File: config.mk
export PLATFORM = asap7
export DESIGN_NAME = input_loader
export DESIGN_NICKNAME = d
export VERILOG_FILES = /design/src/rtl/input_loader_pkg.sv /design/src/rtl/input_loader_addr_gen.sv /design/src/rtl/input_loader.sv
export SDC_FILE = /design/constraint.sdc
export NUM_CORES = 1
export LEC_CHECK = 0
export BUFFER_PORTS_ARGS = -buffer_cell BUFx2_ASAP7_75t_R
export CELL_PAD_IN_SITES_DETAIL_PLACEMENT = 1
export CELL_PAD_IN_SITES_GLOBAL_PLACEMENT = 2
export CORE_MARGIN = 1
export CORE_UTILIZATION = 36
export CORNER = BC
export DETAILED_ROUTE_END_ITERATION = 12
export PLACE_DENSITY_LB_ADDON = 0.1
export REMOVE_ABC_BUFFERS = 1
export SYNTH_ARGS = -nofsm -noshare
export SYNTH_HDL_FRONTEND = slang
export SYNTH_HIERARCHICAL = 1
export SYNTH_MINIMUM_KEEP_SIZE = 0
export SYNTH_SLANG_ARGS = --single-unit
File: constraint.sdc
# times in ps, capacitances in fF
create_clock -name clock -period 490 [get_ports clock]
set_clock_uncertainty 10 [all_clocks]
set_input_delay 24.5 -clock clock [delete_from_list [all_inputs] [get_ports clock]]
set_output_delay 24.5 -clock clock [all_outputs]
set_load 2 [all_outputs]
File: src/rtl/input_loader_pkg.sv
// Shared constants, state encoding and pointer adder for the input loader.
// The memory geometry constants mirror the data-memory defaults.
package input_loader_pkg;

  localparam int DATA_WIDTH  = 16;
  localparam int SECTOR_BITS = 4;
  localparam int ADDR_BITS   = 4;
  localparam int COUNT_WIDTH = 9;
  localparam int PTR_WIDTH   = SECTOR_BITS + ADDR_BITS;

  typedef enum logic [1:0] {
    ST_IDLE = 2'd0,
    ST_LOAD = 2'd1,
    ST_RUN  = 2'd2,
    ST_DONE = 2'd3
  } state_t;

  // Carry-lookahead add; result is {carry_out, sum}.
  function automatic logic [PTR_WIDTH:0] cla_add(
    input logic [PTR_WIDTH-1:0] a,
    input logic [PTR_WIDTH-1:0] b,
    input logic                 cin
  );
    logic [PTR_WIDTH-1:0] g;
    logic [PTR_WIDTH-1:0] p;
    logic [PTR_WIDTH:0]   c;
    g    = a & b;
    p    = a ^ b;
    c    = {(PTR_WIDTH+1){1'b0}};
    c[0] = cin;
    for (int i = 0; i < PTR_WIDTH; i++) begin
      c[i+1] = g[i] | (p[i] & c[i]);
    end
    return {c[PTR_WIDTH], p ^ c[PTR_WIDTH-1:0]};
  endfunction

endpackage

File: src/rtl/input_loader_addr_gen.sv
// {sector, addr} pointer register with parallel load and increment.
// o_carry flags that the next increment wraps past the last location.
module loader_addr_gen
  import input_loader_pkg::*;
(
  input  logic                 clock,
  input  logic                 reset,
  input  logic                 i_load,
  input  logic [PTR_WIDTH-1:0] i_load_value,
  input  logic                 i_inc,
  output logic [PTR_WIDTH-1:0] o_ptr,
  output logic                 o_carry
);

  logic [PTR_WIDTH-1:0] r_ptr;
  logic [PTR_WIDTH:0]   w_sum;

  assign w_sum   = cla_add(r_ptr, {PTR_WIDTH{1'b0}}, 1'b1);
  assign o_ptr   = r_ptr;
  assign o_carry = w_sum[PTR_WIDTH];

  // Pointer register: load on accepted start, step on accepted word.
  always_ff @(posedge clock) begin
    if (reset) begin
      r_ptr <= {PTR_WIDTH{1'b0}};
    end else if (i_load) begin
      r_ptr <= i_load_value;
    end else if (i_inc) begin
      r_ptr <= w_sum[PTR_WIDTH-1:0];
    end else begin
      r_ptr <= r_ptr;
    end
  end

endmodule

File: src/rtl/input_loader.sv
// Streams words into consecutive data-memory locations, then runs the core
// until it reports completion.
module input_loader
  import input_loader_pkg::*;
(
  input  logic                   clock,
  input  logic                   reset,
  input  logic                   start,
  input  logic [SECTOR_BITS-1:0] load_base_sector,
  input  logic [ADDR_BITS-1:0]   load_base_addr,
  input  logic [COUNT_WIDTH-1:0] load_count,
  input  logic                   in_valid,
  input  logic [DATA_WIDTH-1:0]  in_data,
  output logic                   in_ready,
  output logic                   mem_write_enable,
  output logic [SECTOR_BITS-1:0] mem_write_sector,
  output logic [ADDR_BITS-1:0]   mem_write_addr,
  output logic [DATA_WIDTH-1:0]  mem_write_data,
  output logic                   core_run,
  input  logic                   core_done,
  output logic                   busy,
  output logic                   done,
  output logic                   overflow
);

  state_t                 r_state;
  logic [COUNT_WIDTH-1:0] r_remaining;
  logic                   r_we;
  logic [SECTOR_BITS-1:0] r_wr_sector;
  logic [ADDR_BITS-1:0]   r_wr_addr;
  logic [DATA_WIDTH-1:0]  r_wr_data;
  logic                   r_core_run;
  logic                   r_busy;
  logic                   r_done;
  logic                   r_overflow;

  logic                   w_in_ready;
  logic                   w_accept;
  logic                   w_start_ok;
  logic [PTR_WIDTH-1:0]   w_ptr;
  logic                   w_carry;

  assign w_in_ready = (r_state == ST_LOAD);
  assign w_accept   = in_valid & w_in_ready;
  assign w_start_ok = start & ((r_state == ST_IDLE) | (r_state == ST_DONE));

  loader_addr_gen u_addr_gen (
    .clock        (clock),
    .reset        (reset),
    .i_load       (w_start_ok),
    .i_load_value ({load_base_sector, load_base_addr}),
    .i_inc        (w_accept),
    .o_ptr        (w_ptr),
    .o_carry      (w_carry)
  );

  // Control FSM; write port is driven only for the cycle after an accepted word.
  always_ff @(posedge clock) begin
    if (reset) begin
      r_state     <= ST_IDLE;
      r_remaining <= {COUNT_WIDTH{1'b0}};
      r_we        <= 1'b0;
      r_wr_sector <= {SECTOR_BITS{1'b0}};
      r_wr_addr   <= {ADDR_BITS{1'b0}};
      r_wr_data   <= {DATA_WIDTH{1'b0}};
      r_core_run  <= 1'b0;
      r_busy      <= 1'b0;
      r_done      <= 1'b0;
      r_overflow  <= 1'b0;
    end else begin
      r_we        <= 1'b0;
      r_wr_sector <= {SECTOR_BITS{1'b0}};
      r_wr_addr   <= {ADDR_BITS{1'b0}};
      r_wr_data   <= {DATA_WIDTH{1'b0}};
      case (r_state)
        ST_IDLE, ST_DONE: begin
          if (start) begin
            r_remaining <= load_count;
            r_overflow  <= 1'b0;
            r_done      <= 1'b0;
            r_busy      <= 1'b1;
            if (load_count == {COUNT_WIDTH{1'b0}}) begin
              r_state    <= ST_RUN;
              r_core_run <= 1'b1;
            end else begin
              r_state    <= ST_LOAD;
            end
          end else begin
            r_state <= r_state;
          end
        end
        ST_LOAD: begin
          if (w_accept) begin
            r_we        <= 1'b1;
            r_wr_sector <= w_ptr[PTR_WIDTH-1 -: SECTOR_BITS];
            r_wr_addr   <= w_ptr[ADDR_BITS-1:0];
            r_wr_data   <= in_data;
            r_remaining <= r_remaining - COUNT_WIDTH'(1);
            if (w_carry) begin
              r_overflow <= 1'b1;
            end else begin
              r_overflow <= r_overflow;
            end
            // Last word: the run enable coincides with its memory write.
            if (r_remaining == COUNT_WIDTH'(1)) begin
              r_state    <= ST_RUN;
              r_core_run <= 1'b1;
            end else begin
              r_state    <= ST_LOAD;
            end
          end else begin
            r_state <= ST_LOAD;
          end
        end
        ST_RUN: begin
          if (core_done) begin
            r_state    <= ST_DONE;
            r_core_run <= 1'b0;
            r_busy     <= 1'b0;
            r_done     <= 1'b1;
          end else begin
            r_state <= ST_RUN;
          end
        end
        default: begin
          r_state    <= ST_IDLE;
          r_core_run <= 1'b0;
          r_busy     <= 1'b0;
          r_done     <= 1'b0;
        end
      endcase
    end
  end

  assign in_ready         = w_in_ready;
  assign mem_write_enable = r_we;
  assign mem_write_sector = r_wr_sector;
  assign mem_write_addr   = r_wr_addr;
  assign mem_write_data   = r_wr_data;
  assign core_run         = r_core_run;
  assign busy             = r_busy;
  assign done             = r_done;
  assign overflow         = r_overflow;

endmodule

==> results of run 1 <==
==> cell type report <==
cell class / instances / area share (%)
Multi-Input combinational cell: 160 / 37.1
Tap cell: 70 / 4.69
Inverter: 52 / 5.37
Clock buffer: 6 / 1.11
Timing Repair Buffer: 114 / 19.1
Sequential cell: 48 / 32.2
Clock inverter: 2 / 0.402
==> registers in the layout, summed over array words and instances, names as in the netlist, 2 cells and up <==
| signal | cells |
|---|---|
| r_remaining | 9 |
| u_addr_gen/o_ptr | 8 |
| mem_write_data | 16 |
| mem_write_addr | 4 |
| r_state | 2 |
| mem_write_sector | 4 |
==> critical path: cells and delay by family (launching register included) <==
| family | cells | cell delay (ps) |
|---|---|---|
| simple gates | 2 | 104 |
| flops | 1 | 55 |
| compound gates | 2 | 33 |
| buf+inv | 3 | 62 |
==> through the flow <==
| stage | instances | total power [µW] | setup WS (ps) | hold slack [ps] |
|---|---|---|---|---|
| global placement | 397 | 245 | 228 | 25.5 |
| detailed placement | 397 | 245 | 228 | 25.7 |
| CTS | 451 | 322 | 209 | 0.633 |
| floorplan | 260 | 227 | 251 | 9.23 |
| global route | 452 | 331 | 196 | 1.02 |
| finish | 452 | 321 | 209 | 0.396 |
==> kinds of logic after synthesis <==
group | share of synthesized area (%)
xor+xnor | 1.94
compound gates | 16.8
simple gates | 29.1
flops | 41.5
buf+inv | 10.7
==> metal layers <==
| layer | vias to the layer above | wire length (µm) | GRT usage (%) |
|---|---|---|---|
| M1 | 1124 | - | - |
| M2 | 1408 | 351 | 17.8 |
| M3 | 119 | 338 | 13.0 |
| M4 | 24 | 53 | 2.28 |
| M5 | 0 | 17 | 1.71 |
| M6 | 0 | 0 | 0 |
| M7 | - | 0 | 0 |
==> worst max path at each step <==
stage                            start                          endpoint  cells after the start
6_report       r_state[0]$_SDFFE_PP0P_  u_addr_gen/o_ptr[1]$_SDFFE_PP0P_                      7
5_1_grt        r_state[0]$_SDFFE_PP0P_  u_addr_gen/o_ptr[1]$_SDFFE_PP0P_                      7
4_1_cts        r_state[0]$_SDFFE_PP0P_  u_addr_gen/o_ptr[1]$_SDFFE_PP0P_                      7
3_5_place_dp   r_state[0]$_SDFFE_PP0P_  u_addr_gen/o_ptr[6]$_SDFFE_PP0P_                      5
3_3_place_gp   r_state[0]$_SDFFE_PP0P_  u_addr_gen/o_ptr[6]$_SDFFE_PP0P_                      5
2_1_floorplan  r_state[0]$_SDFFE_PP0P_  u_addr_gen/o_ptr[1]$_SDFFE_PP0P_                      6
==> layout by cell type (no fill, tap or decap), types with 2 or more instances in the layout <==
master    instances
NOR2x1           10
AND3x1           40
INVx1            49
BUFx2           119
OA21x2           14
AO21x1           14
AND4x1           10
AOI21x1          10
DFFHQNx1         48
AND2x2           14
AO32x1            2
OR2x2             3
NAND2x1           7
OR3x1             9
OA211x2           2
INVx3             2
INVx2             2
AO22x1            4
OAI21x1           2
AND5x1            2
OR4x1             4
XNOR2x2           3
==> power by group <==
group	switching, µW	internal (µW)
clock network	51.6	22.1
logic	37.4	41.9
registers	9.86	158
total	98.8	222
==> timing repair <==
action,4_1_cts,5_1_grt
hold endpoints to repair,28,1
hold buffers,46,1
setup endpoints to repair,0,0
==> metrics.md, run 1 <==
| Metric | Value |
|---|---|
| Outcome | complete, no violations |
| DRT iter0 DRCs | 46 |
| Post-synth top area cell | DFFHQNx1 |
| Hold Crit Class | input port to flip-flop |
| WHS Endpoint | busy$_SDFFE_PP0P_ |
| Routed via count | 2675 |
| # setup viols final | 0 |
| Terminus of the critical flop-to-flop path | u_addr_gen/o_ptr[1]$_SDFFE_PP0P_ |
| CP Data Arrival Time | 306 ps |
| Crit-path slowest cell | AND3x1 |
| Die area | ~140 µm² |
| Initial core utilization | between 30% and 40% |
| Post-DP HPWL | 527 µm |
| Pleak | 0.0259 µW |
| Crit path kind | flip-flop to flip-flop |
| Postcts setup bufs | 0 |
| Max H-tree Level | 2 |
| GPL Wtd Cong | 0.488 |
| Power Density | 7390 mW/mm² |
| IO Port Bufs | 67 |
| Post-route DRC | 0 |
| Synth async-reset ratio | 0% |
| Yosys top cell area share | 41.5% |
| MaxCap Viol Count | 0 |
| Core Util, Final | 47.9% |
| Fillers | 652 |
| Final worst path period share | between 50 and 60% |
| # rows | 35 |
| Die Span Y | 11.7 µm |
| Multi-input logic area | 16.1 µm² |
| Register area | 14.0 µm² |
| Sequential share of the synthesized area | between 40 and 50% |
| CP max FO | 32 |
| Area delta synth->final | 28.9% |
| Max clock buf depth | 2 |
| Synth unique cells | 36 |
| Number of synthesized register bits | 48 |
| WL/cell | roughly 1.7 µm |
| Design area | 43.5 µm² |
| Setup TNS | 0 ps |
| Cell area after synthesis | around 34 µm² |
| Cts bufs inserted | 5 |
| Register-to-Register Path Depth | 7 |
| Synth top cells by count | INVx1 (49), DFFHQNx1 (48), AND3x1 (40) |
| Gr ovfl total | 0 |
| Main synth FF type | DFFHQNx1 |
| CTS tree | done |
| Critical path, cell by cell | INVx2, AND3x1, INVx1, OA21x2, OR3x1, AOI21x1, BUFx2 |
| Max Slew Vio Count | 0 |
| Vias per inst | 5.92 |
| Warnings from Yosys | 33 |
| Detail Route Antenna Nets | 0 |
| WL final | 760 µm |
| CP required | 515 ps |
| Actual slew at the worst max-slew pin | 173 ps |
| Maximum VDD drop | 1.91 mV |
| Largest cells by area after synthesis | DFFHQNx1 (41%), AND3x1 (10%), INVx1 (6.4%), OA21x2 (4.2%), AND2x2 (3.6%) |
| Final min period | 281 ps |
| FMAX | 3560 MHz |
| Clock sink count | 48 |
| Clock transition at path regs | ~35 ps |
| Vias in the first global route | between 2000 and 3000 |
| Cell count after synthesis | around 270 |
| Root Buffer | BUFx2 |
| Diode count | 0 |
| Reg2Reg Setup Slack | 209 ps |
| Setup crit end kind | flip-flop |
| Most numerous cell in the Yosys netlist | INVx1 |
| Placed cell areas | around 39 µm² |
| Mean Syn Cell Area | roughly 0.12 µm² |
| Critical Path Max Stage Delay | 82 ps |
| Post-CTS Resized | 0 |
| Worst-skew pair later-pin latency | 43 ps |
| Relative slew slack | a little under half |
| Core ar. | roughly 90 µm² |
| First-pass GRT wire length | between 1000 and 1500 µm |
| Ports | 68 |
| Die Wd | about 12 µm |
| Share of layout cells above drive strength 1 | 43.2% |
| Hold path depth | 3 |
| # nets final | roughly 420 |
| Largest net degree at the start of global routing | 33 |
| RSZ-0062 raised after global routing | no |
| Reg2reg start | r_state[0]$_SDFFE_PP0P_ |
| Hold Startpoint | start |
| Total track usage | 7.10% |
| Startpoint Class | flip-flop |
| Final hold viol count | 0 |
| First-pass DRT Iterations | 2 |
(Power assumes the default switching activity.)
==> run 2, diff against run 1 <==
- ABC_AREA: not set -> 1
- CORE_UTILIZATION: 36 -> 31
- clock period: 490 -> 240 ps (I/O delays scaled with it)
==> metrics.md, run 2 <==
| Metric | Value |
|---|---|
| Synth unique cells | 35 |
| Area delta synth->final | 42.5% |
| Share of layout cells above drive strength 1 | 53.5% |
| Maximum VDD drop | 8.61 mV |
| First-pass DRT Iterations | 2 |
| Commonest non-fill, non-tap cell in the layout | BUFx2 |
| Main synth FF type | DFFHQNx1 |
| Die Span Y | 12.7 µm |
| Final worst path period share | between 90% and 100% |
| FMAX | 4410 MHz |
| Setup crit end kind | flip-flop |
| RSZ-0062 raised after global routing | no |
| Max H-tree Level | 2 |
| Pleak | 0.0306 µW |
| CP max FO | 7 |
| Cell area after synthesis | approximately 36 µm² |
| CP required | 267 ps |
| Die Wd | 12.7 µm |
| DRT iter0 DRCs | 11 |
| Vias in the first global route | 2980 |
| Cell count after synthesis | ~280 |
| Actual slew at the worst max-slew pin | between 50 and 60 ps |
| Most frequent cells in the layout | BUFx2 (165), INVx1 (54), DFFHQNx1 (48), AND2x2 (33), NAND2x1 (28) |
| CTS tree | done |
| Register-to-Register Path Depth | 12 |
| Hold path depth | 5 |
| Post-DP HPWL | 561 µm |
| Total track usage | 6.47% |
| Warnings from Yosys | 33 |
| Gr ovfl total | 0 |
| Non-filler cells, final | 534 |
| Diode count | 0 |
| Hold Crit Class | input port to flip-flop |
| Clock sink count | 48 |
| Synth top cells by count | INVx1 (55), DFFHQNx1 (48), AND2x2 (33), NAND2x1 (28), NOR2x1 (25) |
| Core ar. | between 100 and 150 µm² |
| Die area | approximately 160 µm² |
| Routed via count | roughly 2800 |
| Clock transition at path regs | 22 ps |
| Cts bufs inserted | 5 |
| Final min period | 227 ps |
| Setup ws final | 13.4 ps |
| Largest net degree at the start of global routing | 27 |
| # nets final | 493 |
| Vias per inst | 5.22 |
| # rows | 39 |
| WL/cell | 1.51 µm |
| Crit-path slowest cell | DFFHQNx1 |
| Yosys top cell area share | 39.4% |
| Startpoint Class | flip-flop |
| M3 wire len | 389 µm |
| Mean Syn Cell Area | about 0.13 µm² |
| WL final | 808 µm |
| Max Slew Vio Count | 0 |
| Worst-skew pair later-pin latency | 45 ps |
| Most numerous cell in the Yosys netlist | INVx1 |
| Ports | 68 |
| Power Density | roughly 29000 mW/mm² |
| Critical Path Max Stage Delay | 43 ps |
| Post-route DRC | 0 |
| Dpl ws | 15.3 ps |
| Synth async-reset ratio | 0% |
| Crit path kind | flip-flop to flip-flop |
| Outcome | complete, no violations |
| GPL Wtd Cong | 0.516 |
| Final hold viol count | 0 |
| Detail Route Antenna Nets | 0 |
| Max clock buf depth | 2 |
| CP Data Arrival Time | 254 ps |
| Relative slew slack | about four fifths |
| Most frequent CP cell | INVx1 |
| Number of synthesized register bits | 48 |
| MaxCap Viol Count | 0 |
| IO Port Bufs | 67 |
| Root Buffer | BUFx4 |
| # setup viols final | 0 |
| Critical path, cell by cell | BUFx3, INVx2, NOR2x2, NAND2x2, INVx1, INVx1, NOR2x1, INVx1, AOI21x1, NAND2x1, AOI21x1, BUFx2 |
| Max reg flops | 16 |
| M4 Wirelength | 38 µm |
| Initial core utilization | between 30% and 40% |
| Post-placement cell count | 428 |
| First-pass GRT wire length | 1360 µm |
| Post-synth top area cell | DFFHQNx1 |
| M2 wire length | between 300 and 400 µm |
| Setup TNS | 0 ps |
| Sequential share of the synthesized area | roughly two fifths |
| Largest cells by area after synthesis | DFFHQNx1 (39%), AND2x2 (8.1%), NAND2x1 (6.9%), INVx1 (6.8%), AOI21x1 (6.2%) |
[run 2: worst paths after layout]
kind / startpoint / endpoint / slack (ps)
worst max register to register: r_state[1]$_SDFFE_PP0P_ / u_addr_gen/o_ptr[7]$_SDFFE_PP0P_ / 13
worst min-delay path: start / r_state[1]$_SDFFE_PP0P_ / 2
worst max-delay path: r_state[1]$_SDFFE_PP0P_ / u_addr_gen/o_ptr[7]$_SDFFE_PP0P_ / 13
worst min register to register: core_run$_SDFFE_PP0P_ / core_run$_SDFFE_PP0P_ / 27
[run 2: layer usage]
metal	vias up	part of all wire (%)	GRT usage [%]
M2	1455	43	14.2
M7	-	0	0
M5	0	4.5	2.27
M3	97	48	13.3
M4	38	4.7	1.83
M1	1198	-	-
M6	0	0	0
[run 2: per-stage QoR]
step / utilization, % / hold slack [ps] / power (µW) / cell area, µm²
2_1_floorplan: - / -3.27 / 1070 / 34.7
3_3_place_gp: 37.8 / 15.8 / 1180 / 42.4
3_5_place_dp: 37.8 / 15.9 / 1180 / 42.4
4_1_cts: 45.2 / 0.534 / 1480 / 50.7
5_1_grt: 45.2 / 1.16 / 1530 / 50.7
6_report: 45.2 / 1.71 / 1460 / 50.7
[run 2: power by group]
part | total [µW] | internal, µW | switching [µW]
clock | 226 | 112 | 114
sequential | 477 | 410 | 66.3
combinational | 760 | 342 | 419
total | 1460 | 864 | 599
[run 2: layout make-up]
type / count / area [µm²]
tap: 78 / 2.27
clock inverter: 2 / 0.190
timing repair buffer: 171 / 12.6
sequential: 48 / 14.0
clock buffer: 6 / 0.948
inverter: 61 / 2.87
multi-input combinational: 168 / 17.8
fill: 822 / 61.4
[run 2: worst max-delay path, delay by kind of cell (launching register included)]
family,cells,cell delay (ps)
simple gates,4,50
buf+inv,6,93
compound gates,2,21
flops,1,43
[run 2: timing repair]
item | 4_1_cts | 5_1_grt
setup endpoints to repair | 0 | 1
setup buffers | 0 | 0
hold buffers | 98 | 0
resized for setup | 0 | 1
endpoints found under the hold margin | 38 | 0
[run 2: logic make-up after synthesis]
kind of cell           synth area share (%)
AO/OA/AOI/OAI                          18.9
XOR/XNOR                               3.69
buffers and inverters                  10.5
flip-flops                             39.4
AND/OR/NAND/NOR                        27.6
